[src/rtl/ram_ctrl.sv]
// Controller for a 32x8 synchronous single-port RAM. It serves single-word
// read/write requests over a valid/ready handshake and can sweep the whole
// memory to a fixed clear value. All RAM-side outputs decode from registered
// state only, so requester inputs never reach the RAM combinationally.
module ram_ctrl #(
    parameter logic [7:0] CLR_VALUE = 8'h00
) (
    input  logic       clk,
    input  logic       rst,

    // Requester side
    input  logic       req_valid,
    output logic       req_ready,
    input  logic       req_we,
    input  logic [4:0] req_addr,
    input  logic [7:0] req_wdata,
    input  logic       clr_start,
    output logic       resp_valid,
    output logic [7:0] resp_rdata,
    output logic       clr_done,
    output logic       busy,

    // RAM side
    output logic       mem_cs,
    output logic       mem_wrt,
    output logic       mem_rd,
    output logic [4:0] mem_addr,
    output logic [7:0] mem_wdata,
    input  logic [7:0] mem_rdata
);

    typedef enum logic [2:0] {
        StIdle,
        StWr,
        StRd,
        StRcap,
        StClr
    } state_e;

    state_e     state_q, state_d;
    logic [4:0] addr_q, addr_d;
    logic [7:0] wdata_q, wdata_d;
    logic [4:0] clr_cnt_q, clr_cnt_d;
    logic [7:0] resp_rdata_q, resp_rdata_d;
    logic       resp_valid_q, resp_valid_d;
    logic       clr_done_q, clr_done_d;

    logic       idle;

    assign idle = (state_q == StIdle);

    // Ready is gated by rst so nothing is advertised while outputs are held
    // in reset; a clear request takes priority over a pending access.
    assign req_ready  = ~rst & idle & ~clr_start;
    assign busy       = ~idle;
    assign resp_valid = resp_valid_q;
    assign resp_rdata = resp_rdata_q;
    assign clr_done   = clr_done_q;

    // Next-state, request latching, sweep counter and response capture
    always_comb begin
        state_d      = state_q;
        addr_d       = addr_q;
        wdata_d      = wdata_q;
        clr_cnt_d    = clr_cnt_q;
        resp_rdata_d = resp_rdata_q;
        resp_valid_d = 1'b0;
        clr_done_d   = 1'b0;

        unique case (state_q)
            StIdle: begin
                if (clr_start) begin
                    state_d   = StClr;
                    clr_cnt_d = 5'd0;
                end else if (req_valid) begin
                    addr_d = req_addr;
                    if (req_we) begin
                        wdata_d = req_wdata;
                        state_d = StWr;
                    end else begin
                        state_d = StRd;
                    end
                end
            end
            StWr: begin
                state_d = StIdle;
            end
            StRd: begin
                state_d = StRcap;
            end
            StRcap: begin
                // RAM output is stable here because cs is low this cycle
                resp_rdata_d = mem_rdata;
                resp_valid_d = 1'b1;
                state_d      = StIdle;
            end
            StClr: begin
                // Leave on the last address rather than letting the counter wrap
                if (clr_cnt_q == 5'd31) begin
                    state_d    = StIdle;
                    clr_cnt_d  = 5'd0;
                    clr_done_d = 1'b1;
                end else begin
                    clr_cnt_d = clr_cnt_q + 5'd1;
                end
            end
            default: begin
                state_d = StIdle;
            end
        endcase
    end

    // State and datapath registers with asynchronous reset
    always_ff @(posedge clk or posedge rst) begin
        if (rst) begin
            state_q      <= StIdle;
            addr_q       <= 5'd0;
            wdata_q      <= 8'h00;
            clr_cnt_q    <= 5'd0;
            resp_rdata_q <= 8'h00;
            resp_valid_q <= 1'b0;
            clr_done_q   <= 1'b0;
        end else begin
            state_q      <= state_d;
            addr_q       <= addr_d;
            wdata_q      <= wdata_d;
            clr_cnt_q    <= clr_cnt_d;
            resp_rdata_q <= resp_rdata_d;
            resp_valid_q <= resp_valid_d;
            clr_done_q   <= clr_done_d;
        end
    end

    // RAM strobes decoded purely from registered state
    always_comb begin
        mem_cs    = 1'b0;
        mem_wrt   = 1'b0;
        mem_rd    = 1'b0;
        mem_addr  = 5'd0;
        mem_wdata = 8'h00;

        unique case (state_q)
            StWr: begin
                mem_cs    = 1'b1;
                mem_wrt   = 1'b1;
                mem_addr  = addr_q;
                mem_wdata = wdata_q;
            end
            StRd: begin
                mem_cs   = 1'b1;
                mem_rd   = 1'b1;
                mem_addr = addr_q;
            end
            StClr: begin
                mem_cs    = 1'b1;
                mem_wrt   = 1'b1;
                mem_addr  = clr_cnt_q;
                mem_wdata = CLR_VALUE;
            end
            default: begin
                mem_cs = 1'b0;
            end
        endcase
    end

`ifndef SYNTHESIS
    strobe_exclusive: assert property (@(posedge clk) disable iff (rst) !(mem_wrt && mem_rd));
    sweep_ends: assert property (@(posedge clk) disable iff (rst)
        (state_q == StClr && clr_cnt_q == 5'd31) |=> (state_q == StIdle));
`endif

endmodule

[config.mk]
export PLATFORM = asap7
export DESIGN_NAME = ram_ctrl
export DESIGN_NICKNAME = d
export VERILOG_FILES = /design/src/rtl/ram_ctrl.sv
export SDC_FILE = /design/constraint.sdc
export NUM_CORES = 1
export LEC_CHECK = 0
export ABC_AREA = 1
export ABC_CLOCK_PERIOD_IN_PS = 567
export BUFFER_PORTS_ARGS = -buffer_cell BUFx2_ASAP7_75t_R
export CORE_MARGIN = 0.75
export CORE_UTILIZATION = 38
export CORNER = BC
export CTS_BUF_LIST = BUFx8_ASAP7_75t_R
export CTS_CLUSTER_DIAMETER = 20
export DETAILED_ROUTE_END_ITERATION = 6
export PLACE_DENSITY = 0.66
export SLEW_MARGIN = 20
export SYNTH_ARGS = -nofsm -noshare
export SYNTH_HDL_FRONTEND = slang
export SYNTH_SLANG_ARGS = --single-unit
[constraint.sdc]
# times in ps, capacitances in fF
create_clock -name clk -period 567 [get_ports clk]
set_input_delay 170.1 -clock clk [delete_from_list [all_inputs] [get_ports clk]]
set_output_delay 170.1 -clock clk [all_outputs]
set_load 0.5 [all_outputs]
==> results of run 1 <==
synth_stat cells, drive strengths merged:
master     count  area share [%]
AND2          10             3.4
AND3           4             1.4
AND4           1            0.40
AO21          10             3.4
AO22           2             1.0
AOI21          2            0.92
BUF            7             3.2
DFFASRHQN     31              46
INV           30             5.2
NAND2         21             8.4
NAND3         10             6.8
NOR2          16             5.5
NOR3           1             1.1
OA21           1            0.40
OAI21         16             7.3
OAI22          5             2.9
OR2            1            0.34
TIEHI          1            0.17
XOR2           3             1.9
state kept, by name (all words and copies together), names as in the netlist:
| register | flops |
|---|---|
| state_q | 3 |
| resp_valid | 1 |
| wdata_q | 8 |
| clr_done | 1 |
| resp_rdata | 8 |
| clr_cnt_q | 5 |
| addr_q | 5 |
worst paths after layout:
check                                             from                   endpoint  slack (ps)  cells after the start
max in group asynchronous                          rst   clr_cnt_q[2]$_DFFE_PP0P_         384                      3
worst min register to register   addr_q[1]$_DFFE_PP0P_      addr_q[1]$_DFFE_PP0P_          40                      1
worst max register to register  state_q[2]$_DFFE_PP0P_      addr_q[3]$_DFFE_PP0P_         380                      4
worst min-delay path             addr_q[1]$_DFFE_PP0P_      addr_q[1]$_DFFE_PP0P_          40                      1
min in group asynchronous                          rst  resp_rdata[6]$_DFFE_PP0P_         167                      3
worst max-delay path                         clr_start                  req_ready         158                      4
worst register-to-register path: cells and delay by family (launching register included):
kind             cells  stage delay, ps
AND/OR/NAND/NOR      3             107
flip-flops           1              62
AO/OA/AOI/OAI        1              11
placed cells by master (no fill, tap or decap), types with 9 or more instances in the layout:
cell	instances
AO21x1	10
NAND2x1	16
OAI21x1	16
AND2x2	10
NAND3x1	9
NOR2x1	16
INVx1	31
DFFASRHQNx1	31
BUFx2	53
TIEHIx1	31
power by group through the flow:
| stage | Combinational [mW] | Sequential, mW | Clock (mW) |
|---|---|---|---|
| 6_report | 0.126 | 0.129 | 0.0700 |
| 5_1_grt | 0.134 | 0.131 | 0.0739 |
| 4_1_cts | 0.127 | 0.129 | 0.0715 |
| 3_5_place_dp | 0.127 | 0.131 | 0 |
| 3_3_place_gp | 0.126 | 0.131 | 0 |
| 2_1_floorplan | 0.108 | 0.126 | 0 |
area by class of cell:
| cell class | instances | share of cell area, % |
|---|---|---|
| Tap cell | 60 | 5.35 |
| Timing Repair Buffer | 54 | 12.1 |
| Multi-Input combinational cell | 103 | 35.3 |
| Clock buffer | 5 | 2.68 |
| Tie cell | 31 | 4.15 |
| Sequential cell | 31 | 36.0 |
| Clock inverter | 3 | 0.446 |
| Inverter | 30 | 4.06 |
metal layers:
layer / vias up / track usage [%]
M7: - / 0
M6: 0 / 0
M5: 0 / 2.82
M4: 29 / 2.48
M3: 84 / 12.3
M2: 896 / 13.7
M1: 672 / -
kinds of logic (layout without fill, tap and decap cells):
logic type / count (synthesis) / in the layout / synth area share (%)
other cells: 1 / 31 / 0.172
flops: 31 / 31 / 46.2
xor+xnor: 3 / 3 / 1.89
compound gates: 36 / 36 / 16.0
buf+inv: 37 / 92 / 8.37
simple gates: 64 / 64 / 27.4
==> summary.txt, run 1 <==
Clock tree
  • Clk sinks: 31
  • Root buffer cell: BUFx8
  • Worst-Skew Late Latency: 35 ps
  • CTS buffer count: 5
  • Clock-pin slew on the worst setup and hold paths: 10 ps
  • Clk buf depth: 2
  • Htree depth: 2
  • Cts hold-fix bufs: 0
  • CTS tree: built
  • Post-CTS sizing: 0
  • Setup bufs post-CTS: 0

Timing
  • RSZ-0062 raised after global routing: no
  • Min Clock Period, post-route: 409 ps
  • Final worst slack: 158 ps
  • Final hold violation count: 0
  • Post-Route Setup TNS: 0 ps
  • Slew @ Worst Pin: 109 ps
  • Worst relative slew slack: 65.9%
  • Slew Limit Fails: 0
  • Achievable Freq: 2440 MHz
  • WHS: 39.6 ps
  • Clock skew: 1.19 ps
  • # setup viols final: 0
  • Final Cycle Share: 72.2%

Worst setup path
  • Delay-heaviest family, CP: buffers and inverters
  • Max Fanout on Critical Path: 4
  • Crit-path slowest cell: AND3x1
  • CP Data Arrival Time: 239 ps
  • Nature of the critical path startpoint: primary input
  • CP required: 397 ps
  • Crit path buf inv count: 3
  • CP Capture Type: primary output
  • Most frequent CP cell: BUFx2
  • Delay of the slowest critical-path stage: 21 ps
  • Critical-path cell list: BUFx2 -> INVx1 -> AND3x1 -> BUFx2
  • Critical path type: in2out

Status
  • Outcome: finished clean

Synthesis
  • Mapped Area: 25.4 µm²
  • Mapped Cells: 172
  • Synth cell types: 25
  • Seq/Total Area, Yosys: 46.2%
  • Syn Area/Cell: 0.148 µm²
  • Number of synthesis warnings: 1
  • Yosys reg bits: 31

Die
  • Core area: 66.0 µm²
  • Starting density of the core: 38.5%
  • Die Wd: 9.68 µm
  • Die area: 93.7 µm²
  • Die Y: 9.68 µm
  • FP Rows: 30
  • I/O pins: 54

Global routing
  • Pin count of the biggest net entering global routing: 32
  • Vias in the first global route: 1,660
  • GRT overflow: 0
  • Total GRT Usage: 6.39%
  • Global-route wire length before repair: 737 µm

Detailed routing
  • Highest routed layer: M5
  • WL M2: 166 µm
  • Drt first pass iters: 2
  • Total number of vias: 1,681
  • Wire length on M4: 40 µm
  • Residual DRC: 0
  • DR WL/cell: 1.39 µm
  • Routed wl M3: 209 µm
  • Iteration-0 DRC Markers: 25
  • Routed WL: 440 µm
  • Antenna-violating nets left: 0
  • Vias per Instance: 5.30

Power
  • Power share of the clock group: 21.5%
  • Seq pwr share: 39.7%
  • P per Cell Area: 9950 nW/µm²
  • Sw Share: 36.6%
  • Power consumption: 325 µW
  • Gate power share: 38.7%
  • Worst vdd ir: 0.00194 V
  • Psw: 119 µW
  • Int Pwr: 206 µW
  • Leakage Power: 15.6 nW

Placed design
  • GPL Wtd Cong: 0.513
  • Cell Area, Placed: 31.7 µm²
  • DP Worst Slack: 158 ps
  • PortBufs: 53
  • Cells after DPL: 309
  • Final HPWL DP: 342 µm

Layout
  • Nets: 282
  • Multi-input logic area: 11.5 µm²
  • Layout Utilization: 49.5%
  • Fin cells: 317
  • Fillcell total: 352
  • Design Area, Final: 32.7 µm²
  • FF+latch area: 11.8 µm²
  • Antenna Cells: 0
  • Layout cell share with drive strength beyond 1: 32.3%
  • Area delta synth->final: 28.4%

Job
  • Maxcap violations: 0

Min path
  • HP Class: reg2reg
Note: power is estimated with default switching activity, not from simulation.
==> run 2: changes to the inputs <==
Settings changed: ABC_AREA 1 to 0, ABC_CLOCK_PERIOD_IN_PS 567 to 400.
Clock period 567 ps to 400 ps, I/O delays scaled along.
==> run 2 against run 1 <==
Effect of this change: first-iteration DRC count rose by 24%; utilization rose by 1.2 points; via count rose by 4.5%; flip-flop and latch count did not move; combinational power rose by 21%; count of clock-buffer cells in the layout rose by 2; die area fell by 3.1%; largest power group unchanged.
==> summary.txt, run 2 <==
Power
  • Int Pwr: 328 µW (+59%)
  • Worst vdd ir: 0.00260 V (+34%)
  • Gate power share: 32.0% (-6.7 points)
  • Power share of the clock group: 26.0% (+4.5 points)
  • P per Cell Area: 15,000 nW/µm² (+51%)
  • Psw: 147 µW (+24%)
  • Leakage Power: 15.3 nW (-2.0%)
  • Seq pwr share: 42.0% (+2.3 points)
  • Sw Share: 30.9% (-5.7 points)

Placed design
  • Final HPWL DP: 335 µm (-2.2%)
  • PortBufs: 53 (unchanged)
  • DP Worst Slack: 75.0 ps (-83.5 ps)
  • GPL Wtd Cong: 0.548 (+6.7%)

Detailed routing
  • Highest routed layer: M5
  • Drt first pass iters: 2 (unchanged)
  • Wire length on M4: 41 µm (+2.5%)
  • Iteration-0 DRC Markers: 31 (+24%)
  • Vias per Instance: 5.61 (+5.8%)
  • Residual DRC: 0 (unchanged)
  • Routed wl M3: 208 µm (-0.48%)
  • Total number of vias: 1,756 (+4.5%)
  • Antenna-violating nets left: 0 (unchanged)
  • Routed WL: 445 µm (+1.1%)
  • WL M2: 173 µm (+4.2%)
  • DR WL/cell: 1.42 µm (+2.4%)

Clock tree
  • Root buffer cell: BUFx8
  • Clk sinks: 31 (unchanged)
  • Clock-pin slew on the worst setup and hold paths: 11 ps (about the same)
  • Htree depth: 2 (unchanged)
  • Clk buf depth: 2 (unchanged)
  • Post-CTS sizing: 0 (unchanged)
  • CTS buffer count: 5 (unchanged)
  • Setup bufs post-CTS: 0 (unchanged)
  • Worst-Skew Late Latency: 35 ps (about the same)
  • CTS tree: built
  • Cts hold-fix bufs: 0 (unchanged)

Timing
  • Final Cycle Share: 91.0%
  • Min Clock Period, post-route: 364 ps
  • # setup viols final: 0 (unchanged)
  • Achievable Freq: 2750 MHz
  • Slew @ Worst Pin: 197 ps (+87.9 ps)
  • Clock skew: 1.45 ps (+0.255 ps)
  • Slew Limit Fails: 0 (unchanged)
  • Final worst slack: 36.2 ps (-122 ps)
  • Worst relative slew slack: 38.5% (-27 points)
  • Post-Route Setup TNS: 0 ps (unchanged)
  • RSZ-0062 raised after global routing: no
  • Final hold violation count: 0 (unchanged)

Die
  • I/O pins: 54 (unchanged)
  • FP Rows: 29 (-3.3%)
  • Die area: 90.8 µm² (-3.1%)
  • Starting density of the core: 39.2% (+0.65 points)
  • Die Wd: 9.53 µm (-1.6%)
  • Core area: 62.6 µm² (-5.3%)
  • Die Y: 9.53 µm (-1.6%)

Layout
  • Highest-count cells in the layout ignoring fill and taps: 53 x BUFx2, 31 x DFFASRHQNx1, 31 x TIEHIx1, 28 x INVx1, 27 x OA21x2
  • Nets: 280 (-0.71%)
  • Antenna Cells: 0 (unchanged)
  • Layout cell share with drive strength beyond 1: 39.6% (+7.3 points)
  • Commonest non-fill, non-tap cell in the layout: BUFx2
  • Layout Utilization: 50.7% (+1.2 points)
  • Area delta synth->final: 29.3%
  • Fillcell total: 358 (+1.7%)

Worst setup path
  • Worst reg-to-reg path cell count: 4 (unchanged)
  • R2r startpoint: state_q[0]$_DFFE_PP0P_
  • Nature of the critical path startpoint: flop
  • Max Fanout on Critical Path: 10 (+6)
  • Critical path type: reg2out
  • RR Endpoint: wdata_q[3]$_DFFE_PP0P_
  • CP Data Arrival Time: 244 ps (+5 ps)
  • Worst R2R Setup Slack: 188 ps (-192 ps)
  • CP Capture Type: primary output
  • CP required: 280 ps (-117 ps)

Status
  • Outcome: finished clean

Min path
  • Cells on Worst Hold Path: 2 (+1)
  • Hold path start: resp_rdata[4]$_DFFE_PP0P_
  • HP Class: reg2reg
  • Hold EP: resp_rdata[4]$_DFFE_PP0P_

Job
  • Maxcap violations: 0 (unchanged)

Synthesis
  • Xor/xnor share of the synthesized area: 0% (-1.9 points)
  • Predominant post-synthesis flop cell: DFFASRHQNx1
  • Synth area leaders: DFFASRHQNx1 48%, OA21x2 11%, NAND2x1 7.1%
  • Mapped Area: 24.5 µm² (-3.7%)
  • Simple-gate share of the synthesized area: 21.5% (-5.9 points)
  • Top-count cell post-synth: DFFASRHQNx1
  • Largest family of logic cells by synthesized area: simple AND/OR/NAND/NOR gates
  • Number of synthesis warnings: 1 (unchanged)
  • Biggest area consumer among synthesized cells: DFFASRHQNx1
  • Top cells by count, synth: 31 x DFFASRHQNx1, 28 x INVx1, 27 x OA21x2, 20 x NAND2x1, 13 x NOR2x1
  • Area fraction in compound gates after synthesis: 20.8% (+4.8 points)
  • Syn Area/Cell: 0.142 µm² (-4.2%)
  • Yosys reg bits: 31 (unchanged)
  • Adder-cell share of the synthesized area: 0% (unchanged)
  • Mapped Cells: 173 (+0.58%)
  • Post-synth top area share: 47.9% (+1.8 points)
  • Seq/Total Area, Yosys: 47.9% (+1.8 points)
  • Asr flop ratio synth: 100% (unchanged)
  • Synth cell types: 21 (-16%)

Global routing
  • Vias in the first global route: 1,728 (+4.1%)
  • Pin count of the biggest net entering global routing: 32 (unchanged)
  • GRT overflow: 0 (unchanged)
  • Global-route wire length before repair: 740 µm (+0.41%)
  • Total GRT Usage: 6.47% (+0.074 points)
==> run 2: cell count changes after synthesis, moves of 5 or more <==
cell     delta
NAND3x1     -9
AND2x2     -10
OAI21x1    -16
OR2x2       +9
NAND2x2     -5
OR3x1       +8
OA21x2     +26
AO21x1      -8
==> run 2: worst max-delay path by stage <==
stage | startpoint | to | slack, ps
after floorplan | state_q[0]$_DFFE_PP0P_ | mem_addr[0] | 123
after global placement | state_q[1]$_DFFE_PP0P_ | mem_addr[0] | 80
after detailed placement | state_q[1]$_DFFE_PP0P_ | mem_addr[1] | 75
after CTS | state_q[1]$_DFFE_PP0P_ | mem_addr[1] | 36
after global routing | state_q[1]$_DFFE_PP0P_ | mem_addr[0] | 25
final | state_q[1]$_DFFE_PP0P_ | mem_addr[1] | 36
==> run 2: through the flow <==
stage | instance area (µm²) | instances | power [mW] | hold WS (ps)
global placement | 30.4 | 305 | 0.353 | 48.7
CTS | 31.7 | 313 | 0.478 | 49.1
detailed placement | 30.4 | 305 | 0.354 | 48.8
global route | 31.7 | 313 | 0.492 | 50.5
floorplan | 25.8 | 203 | 0.324 | 45.6
finish | 31.7 | 313 | 0.475 | 48.9
==> run 2: final cells by class <==
cell class                      count  area [µm²]  share of cell area (%)
Tap cell                           58        1.69                    5.34
Clock buffer                        7        1.22                    3.86
Tie cell                           31        1.36                    4.28
Inverter                           29        1.28                    4.05
Sequential cell                    31        11.8                    37.1
Multi-Input combinational cell    102        10.4                    32.7
Timing Repair Buffer               54        3.95                    12.5
Clock inverter                      1      0.0875                   0.276
==> run 2: per-layer routing <==
layer  up-vias  GRT usage, %
M1         686             -
M2         938          13.6
M3          99          12.6
M4          33          2.76
M5           0          2.88
M6           0             0
M7           -             0
==> run 2: power by group through the flow <==
stage	registers (mW)	logic (mW)	clock network, mW
after floorplan	0.188	0.136	0
after global placement	0.202	0.152	0
after detailed placement	0.202	0.152	0
after CTS	0.200	0.152	0.125
after global routing	0.202	0.160	0.130
final	0.200	0.152	0.124
==> run 2: critical path, cell delays in order (launching register included) <==
cell and delay [ps]:
DFFASRHQNx1 72, INVx1 18, OR3x1 53, INVx1 27
AO22x1 23, BUFx2 13
==> run 2: cell families after synthesis <==
| logic type | Yosys count |
|---|---|
| AO/OA/AOI/OAI | 45 |
| buffers and inverters | 39 |
| other | 1 |
| AND/OR/NAND/NOR | 57 |
| flip-flops | 31 |
